--- src/rtl/rf_wb_arbiter.sv ---
// Register-file write-port arbiter: merges never-stalled pipeline W-stage writes with
// late results queued in a small FIFO. Optional trace output under RF_WB_TRACE_EN.
module rf_wb_arbiter #(
    parameter int DEPTH = 4,
    parameter int PTR_W = 2
) (
    input  logic        clk,
    input  logic        reset,
    input  logic        p_wr,
    input  logic [4:0]  p_a3,
    input  logic [31:0] p_wd,
    input  logic [31:0] p_pc,
    input  logic [31:0] p_instr,
    input  logic        l_valid,
    output logic        l_ready,
    input  logic [4:0]  l_a3,
    input  logic [31:0] l_wd,
    input  logic [31:0] l_pc,
    input  logic [31:0] l_instr,
    output logic        RF_wr,
    output logic [4:0]  A3,
    output logic [31:0] WD,
    output logic [31:0] PC,
    output logic [31:0] Instr,
    output logic [31:0] busy,
    output logic        conflict
);

    localparam logic [PTR_W:0] FULL_CNT = (PTR_W+1)'(DEPTH);

    // Late-result queue storage; live marks an entry that will still be written.
    logic [4:0]       r_q_a3    [DEPTH];
    logic [31:0]      r_q_wd    [DEPTH];
    logic [31:0]      r_q_pc    [DEPTH];
    logic [31:0]      r_q_instr [DEPTH];
    logic [DEPTH-1:0] r_q_live;
    logic [PTR_W-1:0] r_rd_ptr;
    logic [PTR_W-1:0] r_wr_ptr;
    logic [PTR_W:0]   r_count;

    logic             r_rf_wr;
    logic [4:0]       r_a3;
    logic [31:0]      r_wd;
    logic [31:0]      r_pc;
    logic [31:0]      r_instr;
    logic             r_conflict;

    logic             w_push;
    logic             w_pop;
    logic             w_p_issue;
    logic             w_l_issue;
    logic             w_nonempty;
    logic [DEPTH-1:0] w_kill;
    logic [31:0]      w_busy;
    logic             w_nxt_wr;
    logic [4:0]       w_nxt_a3;
    logic [31:0]      w_nxt_wd;
    logic [31:0]      w_nxt_pc;
    logic [31:0]      w_nxt_instr;

    // Late port handshake: an entry transfers on a rising edge where l_valid && l_ready;
    // l_ready depends only on the stored count, never on l_valid or the pop decision.
    assign l_ready    = (r_count < FULL_CNT);
    assign w_push     = l_valid && l_ready;
    assign w_nonempty = (r_count != '0);

    // A pipeline write to $0 is a no-op and leaves the slot to the FIFO.
    assign w_p_issue  = p_wr && (p_a3 != 5'd0);
    assign w_pop      = !w_p_issue && w_nonempty;
    assign w_l_issue  = w_pop && r_q_live[r_rd_ptr];

    always_comb begin
        w_kill = '0;
        for (int i = 0; i < DEPTH; i++) begin
            w_kill[i] = w_p_issue && r_q_live[i] && (r_q_a3[i] == p_a3);
        end
    end

    always_comb begin
        w_busy = '0;
        for (int r = 1; r < 32; r++) begin
            for (int i = 0; i < DEPTH; i++) begin
                if (r_q_live[i] && (r_q_a3[i] == 5'(r))) begin
                    w_busy[r] = 1'b1;
                end
            end
        end
    end

    always_comb begin
        w_nxt_wr    = 1'b0;
        w_nxt_a3    = r_a3;
        w_nxt_wd    = r_wd;
        w_nxt_pc    = r_pc;
        w_nxt_instr = r_instr;
        if (w_p_issue) begin
            w_nxt_wr    = 1'b1;
            w_nxt_a3    = p_a3;
            w_nxt_wd    = p_wd;
            w_nxt_pc    = p_pc;
            w_nxt_instr = p_instr;
        end else if (w_l_issue) begin
            w_nxt_wr    = 1'b1;
            w_nxt_a3    = r_q_a3[r_rd_ptr];
            w_nxt_wd    = r_q_wd[r_rd_ptr];
            w_nxt_pc    = r_q_pc[r_rd_ptr];
            w_nxt_instr = r_q_instr[r_rd_ptr];
        end
    end

    always_ff @(posedge clk) begin
        if (w_push) begin
            r_q_a3[r_wr_ptr]    <= l_a3;
            r_q_wd[r_wr_ptr]    <= l_wd;
            r_q_pc[r_wr_ptr]    <= l_pc;
            r_q_instr[r_wr_ptr] <= l_instr;
        end
    end

    always_ff @(posedge clk or negedge reset) begin
        if (!reset) begin
            r_q_live <= '0;
            r_rd_ptr <= '0;
            r_wr_ptr <= '0;
            r_count  <= '0;
        end else begin
            // The slot being pushed is never occupied, so a same-register kill cannot touch it.
            for (int i = 0; i < DEPTH; i++) begin
                if (w_push && (r_wr_ptr == PTR_W'(i))) begin
                    r_q_live[i] <= (l_a3 != 5'd0);
                end else if (w_kill[i] || (w_pop && (r_rd_ptr == PTR_W'(i)))) begin
                    r_q_live[i] <= 1'b0;
                end
            end
            if (w_push) begin
                r_wr_ptr <= r_wr_ptr + PTR_W'(1);
            end
            if (w_pop) begin
                r_rd_ptr <= r_rd_ptr + PTR_W'(1);
            end
            if (w_push && !w_pop) begin
                r_count <= r_count + (PTR_W+1)'(1);
            end else if (!w_push && w_pop) begin
                r_count <= r_count - (PTR_W+1)'(1);
            end
        end
    end

    always_ff @(posedge clk or negedge reset) begin
        if (!reset) begin
            r_rf_wr    <= 1'b0;
            r_a3       <= '0;
            r_wd       <= '0;
            r_pc       <= '0;
            r_instr    <= '0;
            r_conflict <= 1'b0;
        end else begin
            r_rf_wr    <= w_nxt_wr;
            r_a3       <= w_nxt_a3;
            r_wd       <= w_nxt_wd;
            r_pc       <= w_nxt_pc;
            r_instr    <= w_nxt_instr;
            r_conflict <= r_conflict | (|w_kill);
        end
    end

`ifdef RF_WB_TRACE_EN
    always @(posedge clk) begin
        if (reset && w_nxt_wr) begin
            $display("%h @%h: $%d <= %h", w_nxt_instr, w_nxt_pc, w_nxt_a3, w_nxt_wd);
        end
        if (reset && (|w_kill)) begin
            $display("WB CONFLICT $%d", p_a3);
        end
    end
`else
    // Trace disabled: the write port behaves identically, only the log is absent.
`endif

    assign RF_wr    = r_rf_wr;
    assign A3       = r_a3;
    assign WD       = r_wd;
    assign PC       = r_pc;
    assign Instr    = r_instr;
    assign busy     = w_busy;
    assign conflict = r_conflict;

endmodule

--- config.mk ---
export PLATFORM = asap7
export DESIGN_NAME = rf_wb_arbiter
export DESIGN_NICKNAME = d
export VERILOG_FILES = /design/src/rtl/rf_wb_arbiter.sv
export SDC_FILE = /design/constraint.sdc
export NUM_CORES = 1
export LEC_CHECK = 0
export BUFFER_PORTS_ARGS = -buffer_cell BUFx2_ASAP7_75t_R
export CAP_MARGIN = 20
export CORE_MARGIN = 2.5
export CORE_UTILIZATION = 45
export CORNER = TC
export CTS_CLUSTER_DIAMETER = 10
export DETAILED_ROUTE_END_ITERATION = 7
export GPL_TIMING_DRIVEN = 0
export PLACE_DENSITY = 0.66
export SLEW_MARGIN = 20
export SYNTH_ARGS = -nofsm -noshare
export SYNTH_HDL_FRONTEND = slang
export SYNTH_SLANG_ARGS = --single-unit
--- constraint.sdc ---
# times in ps, capacitances in fF
create_clock -name clk -period 910 [get_ports clk]
set_input_delay 182 -clock clk [delete_from_list [all_inputs] [get_ports clk]]
set_output_delay 182 -clock clk [all_outputs]
set_load 2 [all_outputs]
==> results of run 1 <==
power by group:
group	total (uW)	internal, uW	switching (uW)
Combinational	1960	1020	945
Sequential	1500	1270	233
Clock	494	254	241
through the flow:
stage	setup slack [ps]	area [um^2]	power (uW)	cells	hold WS, ps
6_report	373	418	3960	3649	65.5
5_1_grt	363	418	4080	3649	66.3
4_1_cts	373	418	3960	3649	65.7
3_5_place_dp	403	406	3480	3596	65.2
3_3_place_gp	402	405	3450	3594	65.3
2_1_floorplan	460	373	3100	2993	64.3
Yosys cell counts:
cell | n | area [um^2]
TIEHIx1 | 1 | 0.0437
AO32x1 | 32 | 3.73
XNOR2x2 | 16 | 2.57
INVx1 | 325 | 14.2
AND3x1 | 27 | 2.36
OR2x2 | 1 | 0.0875
NAND2x1 | 410 | 35.9
OA21x2 | 401 | 40.9
BUFx3 | 14 | 1.22
NOR2x1 | 212 | 18.5
TIELOx1 | 1 | 0.0437
BUFx6f | 3 | 0.437
AOI211x1 | 2 | 0.350
OR5x1 | 5 | 0.583
XOR2x2 | 8 | 1.28
DFFASRHQNx1 | 114 | 43.2
AO21x1 | 209 | 18.3
FAx1 | 1 | 0.204
AOI221x1 | 1 | 0.204
AND2x4 | 1 | 0.146
AOI22x1 | 2 | 0.292
OA211x2 | 207 | 24.1
AND4x1 | 4 | 0.408
NOR2x2 | 1 | 0.146
AO221x1 | 32 | 4.67
AND2x2 | 26 | 2.27
OR3x1 | 206 | 18.0
DFFHQNx1 | 404 | 118
OR4x1 | 4 | 0.408
BUFx2 | 210 | 15.3
cell type report:
type / instances / area (um^2)
Clock inverter: 8 / 0.773
Multi-Input combinational cell: 1808 / 175
Fill cell: 4287 / 391
Buffer: 227 / 17.0
Timing Repair Buffer: 340 / 25.4
Sequential cell: 518 / 161
Tie cell: 115 / 5.03
Inverter: 325 / 14.2
Tap cell: 263 / 7.67
Clock buffer: 45 / 11.0
metal layers:
metal | global-route usage [%] | wire length (um) | vias up
M7 | 0 | 0 | -
M6 | 0 | 0 | 0
M5 | 3.60 | 616 | 2
M4 | 4.16 | 1370 | 322
M3 | 21.6 | 4940 | 2026
M2 | 24.8 | 3940 | 15700
M1 | - | - | 10400
registers in the layout, summed over array words and instances (netlist names), 3 cells and up:
register,cells
r_q_pc,128
A3,5
r_q_live,4
r_q_a3,20
r_q_instr,128
r_q_wd,128
PC,32
WD,32
Instr,32
r_count,3
worst max-delay path, delay by kind of cell, from the launching register on:
kind	cells	cell delay (ps)
AND/OR/NAND/NOR	1	32
buffers and inverters	3	76
AO/OA/AOI/OAI	2	67
flip-flops	1	75
kinds of logic after synthesis:
group,after synthesis,share of synthesized area [%]
and+or+nand+nor,897,21.4
adders and majority gates,1,0.0555
AOI/OAI and AO/OA,886,25.2
other,2,0.0238
xor gates and xnor gates,24,1.05
buffers and inverters,552,8.48
DFF,518,43.8
worst max-delay path by stage:
stage | slack (ps) | endpoint | cells after the start | start
2_1_floorplan | 460 | r_count[2] | 9 | p_a3[3]
3_3_place_gp | 402 | Instr[28] | 7 | p_a3[4]
3_5_place_dp | 403 | Instr[28] | 7 | p_a3[4]
4_1_cts | 373 | busy[16] | 5 | r_q_a3[1][4]
5_1_grt | 363 | busy[7] | 6 | r_q_live[1]
6_report | 373 | busy[6] | 6 | r_q_live[1]
==> metrics.md, run 1 <==
| Metric | Value |
|---|---|
| Worst path slowest cell | DFFASRHQNx1 |
| Tmin final | 537 ps |
| Dpl hpwl | 8200 um |
| Max Freq | 1860 MHz |
| Slowest stage delay, CP | 75 ps |
| Critical Path, Cell by Cell | INVx1 -> AND2x2 -> BUFx2 -> AO32x1 -> AO221x1 -> BUFx2 |
| Register area share after synthesis | approximately 44% |
| WHS Endpoint | r_q_pc[1][9] |
| CTS H-Tree Depth | 1 |
| Post_cts resized | 0 |
| Hold path cells | 2 |
| Port bufs | between 300 and 400 |
| Max Clock Skew | 11.5 ps |
| WL per Instance | 2.98 um |
| Slew @ Worst Pin | around 120 ps |
| CTS Root Cell | BUFx8 |
| Largest net degree at the start of global routing | 43 |
| Reg2Reg Setup Slack | about 500 ps |
| Drt drc | 0 |
| RSZ-0062 raised after global routing | no |
| Via density | 7.82 |
| Crit. End Element | output pin |
| Share of cells above drive strength 1 | 37.8% |
| Clk Latency, worst-skew pair | 104 ps |
| Routability cong. | 0.583 |
| Reg2reg end | WD[0] |
| Die H | 33.6 um |
| Overall Global Routing Usage | around 11% |
| Fin Setup TNS | 0 ps |
| Die area | 1130 um^2 |
| N_diodes | 0 |
| Die width | roughly 34 um |
| Setup violators final | 0 |
| WP data required | 728 ps |
| Post-synthesis cell area | 368 um^2 |
| Final core utilization | 51.7% |
| Tcrit/Tclk final | between 50% and 60% |
| Grt ovf | 0 |
| Synthesized area per cell | approximately 0.13 um^2 |
| Starting Density | 45.5% |
| Core Rows | between 100 and 150 |
| Area of the core | 808 um^2 |
| Pre-antenna DRT Iters | 4 |
| Worst R2R Start | r_rd_ptr[1] |
| Max_slew headroom | 62.7% |
| I/O pins | 342 |
| Vias after detailed routing | 28500 |
| Final WL | about 11000 um |
| Yosys reg bits | 518 |
| Status | finished, final reports clean |
| Crit path top cell by count | BUFx2 |
| Final nets | 3571 |
| Most common cell after layout, fill and taps aside | BUFx2 |
| CTS Buffer Depth | 3 |
| Netlist cell types | 30 |
| Worst Path Arrival | 355 ps |
| Max VDD drop | ~0.0029 V |
| Final slew viol count | 0 |
| Final hold viol count | 0 |
| Iteration-0 DRC Markers | 575 |
| Global-route wire length before repair | 15500 um |
| Layout area overhead | 13.5% |
| CTS tree | built |
| Post-Syn Instances | 2880 |
| Clock slew at reported path FFs | around 19 ps |
| Crit-path max FO | 10 |
| Hold Path Class | flip-flop to flip-flop |
| Hold_sp | r_q_pc[1][9] |
| Max-Cap Viols | 0 |
| Critical path class | flip-flop to output pin |
| Ys Warns | 1 |
| Leak Pwr | about 0.33 uW |
| Pwr dens | roughly 9500 nW/um^2 |
| TritonCTS Sinks | a little over 500 |
| Hold buffers post-CTS | 0 |
| CTS Buf Count | 29 |
| Final ANT Viol Nets | 0 |
| Vias in the first global route | roughly 25000 |
| Startpoint Class | flip-flop |
| Path depth of the worst reg2reg path | 6 |
| Post-CTS Setup Bufs | 0 |
| Most frequent cells in the layout | BUFx2 (552), NAND2x1 (410), DFFHQNx1 (404) |
No activity file was read; power rests on OpenSTA's default activity.
==> inputs of run 2 (changes only) <==
--- a/config.mk
+++ b/config.mk
@@ -13,7 +13,7 @@
 export CTS_CLUSTER_DIAMETER = 10
 export DETAILED_ROUTE_END_ITERATION = 7
 export GPL_TIMING_DRIVEN = 0
-export PLACE_DENSITY = 0.66
+export PLACE_DENSITY = 0.68
 export SLEW_MARGIN = 20
 export SYNTH_ARGS = -nofsm -noshare
 export SYNTH_HDL_FRONTEND = slang
==> constraint.sdc (replaced) <==
# times in ps, capacitances in fF
create_clock -name clk -period 489 [get_ports clk]
set_input_delay 97.8 -clock clk [delete_from_list [all_inputs] [get_ports clk]]
set_output_delay 97.8 -clock clk [all_outputs]
set_load 2 [all_outputs]
==> metrics.md, run 2 (same netlist as run 1, synthesis figures left out) <==
| Metric | Value |
|---|---|
| Max-Cap Viols | 0 (unchanged) |
| N_diodes | 0 (unchanged) |
| Vias in the first global route | 24100 (-5.3%) |
| Via density | 7.72 (-1.2%) |
| Final ANT Viol Nets | 0 (unchanged) |
| Final hold viol count | 0 (unchanged) |
| Tcrit/Tclk final | 93.2% |
| Worst R2R Start | r_rd_ptr[1] |
| Worst Path Arrival | 358 ps (+3 ps) |
| M2 WL | 4150 um (+5.3%) |
| CTS tree | built |
| End point of the critical path | busy[30] |
| Placed Instances | 3596 (unchanged) |
| Layout area overhead | 13.7% |
| Clock slew at reported path FFs | 20 ps (about the same) |
| Finished Layout Cells | 3651 (+0.055%) |
| Max VDD drop | 0.00686 V (+140%) |
| Share of cells above drive strength 1 | 37.9% (+0.066 points) |
| Fin Setup TNS | 0 ps (unchanged) |
| Path depth of the worst reg2reg path | 6 (unchanged) |
| Reg2reg end | Instr[27] |
| Status | finished, final reports clean |
| Tmin final | 456 ps |
| Final nets | 3572 (+0.028%) |
| TritonCTS Sinks | 518 (unchanged) |
| Biggest registers after layout | r_q_instr: 128 flops, r_q_pc: 128 flops, r_q_wd: 128 flops |
| Final core utilization | 51.8% (+0.090 points) |
| Flop pwr share | 38.0% (about the same) |
| Crit-path max FO | 10 (unchanged) |
| Clk Latency, worst-skew pair | 105 ps (about the same) |
| RSZ-0062 raised after global routing | no |
| Routability cong. | 0.586 (+0.55%) |
| Vias after detailed routing | 28200 (-1.1%) |
| Pre-antenna DRT Iters | 5 (+1) |
| CTS Buf Count | 29 (unchanged) |
| Starting Density | 45.5% (unchanged) |
| Switching share of power | 36.0% (+0.15 points) |
| Slew @ Worst Pin | 112 ps (-7.50 ps) |
| CTS H-Tree Depth | 1 (unchanged) |
| Final WL | 10800 um (-0.81%) |
| Max_slew headroom | 65.0% (+2.3 points) |
| I/O pins | 342 (unchanged) |
| CTS Root Cell | BUFx8 |
| Cell Int Power | 4710 uW (+85%) |
| Die H | 33.6 um (unchanged) |
| Hold Path Class | input pin to flip-flop |
| Overall Global Routing Usage | 11.0% (-0.085 points) |
| Sw Pwr | 2650 uW (+86%) |
| M4 WL | 1250 um (-9.1%) |
| Global-route wire length before repair | 15200 um (-1.9%) |
| Setup violators final | 0 (unchanged) |
| Leak Pwr | 0.328 uW (about the same) |
| Area of the core | 808 um^2 (unchanged) |
| Critical path class | flip-flop to output pin |
| Grt ovf | 0 (unchanged) |
| Gate power share | 49.5% (about the same) |
| Post-CTS Setup Bufs | 0 (unchanged) |
| WL per Instance | 2.95 um (-0.86%) |
| Max Freq | 2200 MHz |
| Worst setup path startpoint | r_q_a3[1][4] |
| Pwr dens | 17600 nW/um^2 (+85%) |
| Die area | 1130 um^2 (unchanged) |
| Final slew viol count | 0 (unchanged) |
| Max Clock Skew | 11.9 ps (+0.381 ps) |
| Clock Power Share | 12.6% (about the same) |
| WL M3 | 4800 um (-2.9%) |
| Core Rows | 105 (unchanged) |
| WP data required | 391 ps (-337 ps) |
| Port bufs | 338 (unchanged) |
| Die width | 33.6 um (unchanged) |
| Crit. End Element | output pin |
| CTS Buffer Depth | 3 (unchanged) |
| Reg2Reg Setup Slack | 71 ps (-430 ps) |
| Drt drc | 0 (unchanged) |
| Hold_ws | 16.8 ps (-48.7 ps) |
| Startpoint Class | flip-flop |
| Largest net degree at the start of global routing | 42 (-2.3%) |
| Most common cell after layout, fill and taps aside | BUFx2 |
| Most frequent cells in the layout | BUFx2 (549), NAND2x1 (410), DFFHQNx1 (404) |
| Fill count | 4461 (+4.1%) |
| Iteration-0 DRC Markers | 607 (+5.6%) |
| Dpl hpwl | 7980 um (-2.7%) |
[run 2: cell count changes in the layout (fill, tap and decap cells not counted), sizes merged]
cell,previous run,this run
BUF,612,606
INV,333,338
CKINVDC,0,3
[run 2: routing by layer]
metal / share of wire [%] / vias up / GRT usage, %
M7: 0 / - / 0
M6: 0.019 / 0 / 0
M5: 5.4 / 6 / 3.48
M4: 12 / 291 / 3.12
M3: 45 / 1899 / 20.9
M2: 38 / 15600 / 26.3
M1: - / 10500 / -
[run 2: critical path, stage by stage (launching register included)]
cell      delay (ps)
DFFHQNx1          77
NOR2x1            46
AND2x2            39
AO32x1            33
AO221x1           33
BUFx2             24
[run 2: worst min path at each step]
stage / slack, ps / cells after the start / from / to
2_1_floorplan: 64 / 2 / r_q_instr[1][0] / r_q_instr[1][0]
6_report: 17 / 2 / l_instr[9] / r_q_instr[0][9]
3_3_place_gp: 65 / 2 / r_q_instr[3][5] / r_q_instr[3][5]
5_1_grt: 10 / 2 / l_pc[17] / r_q_pc[0][17]
4_1_cts: 4 / 1 / reset / PC[14]
3_5_place_dp: 65 / 2 / r_q_pc[3][16] / r_q_pc[3][16]
[run 2: timing repair]
item,4_1_cts,5_1_grt
hold buffers,0,1
resized for setup,0,0
hold endpoints to repair,0,2
[run 2: power by group through the flow]
stage | sequential [uW] | clock, uW | combinational [uW]
CTS | 2790 | 927 | 3640
global placement | 2830 | 0 | 3600
detailed placement | 2830 | 0 | 3620
finish | 2790 | 925 | 3640
floorplan | 2790 | 0 | 2970
global route | 2830 | 963 | 3810
[run 2: layout make-up]
type	count	area, um^2	area share, %
well taps	263	7.67	1.83
clock buffers	38	10.1	2.42
repair buffers	341	25.6	6.12
clock inverters	16	2.16	0.516
multi-input cells	1808	175	42.0
plain buffers	227	17.0	4.06
flip-flops and latches	518	161	38.5
inverters	325	14.2	3.40
tie cells	115	5.03	1.20
[run 2: through the flow]
| stage | worst slack (ps) | total power, uW | cell area (um^2) |
|---|---|---|---|
| floorplan | 124 | 5770 | 373 |
| global route | 25.2 | 7590 | 418 |
| finish | 33.5 | 7360 | 418 |
| global placement | 67.6 | 6440 | 405 |
| detailed placement | 68.6 | 6460 | 406 |
| CTS | 35.9 | 7360 | 418 |
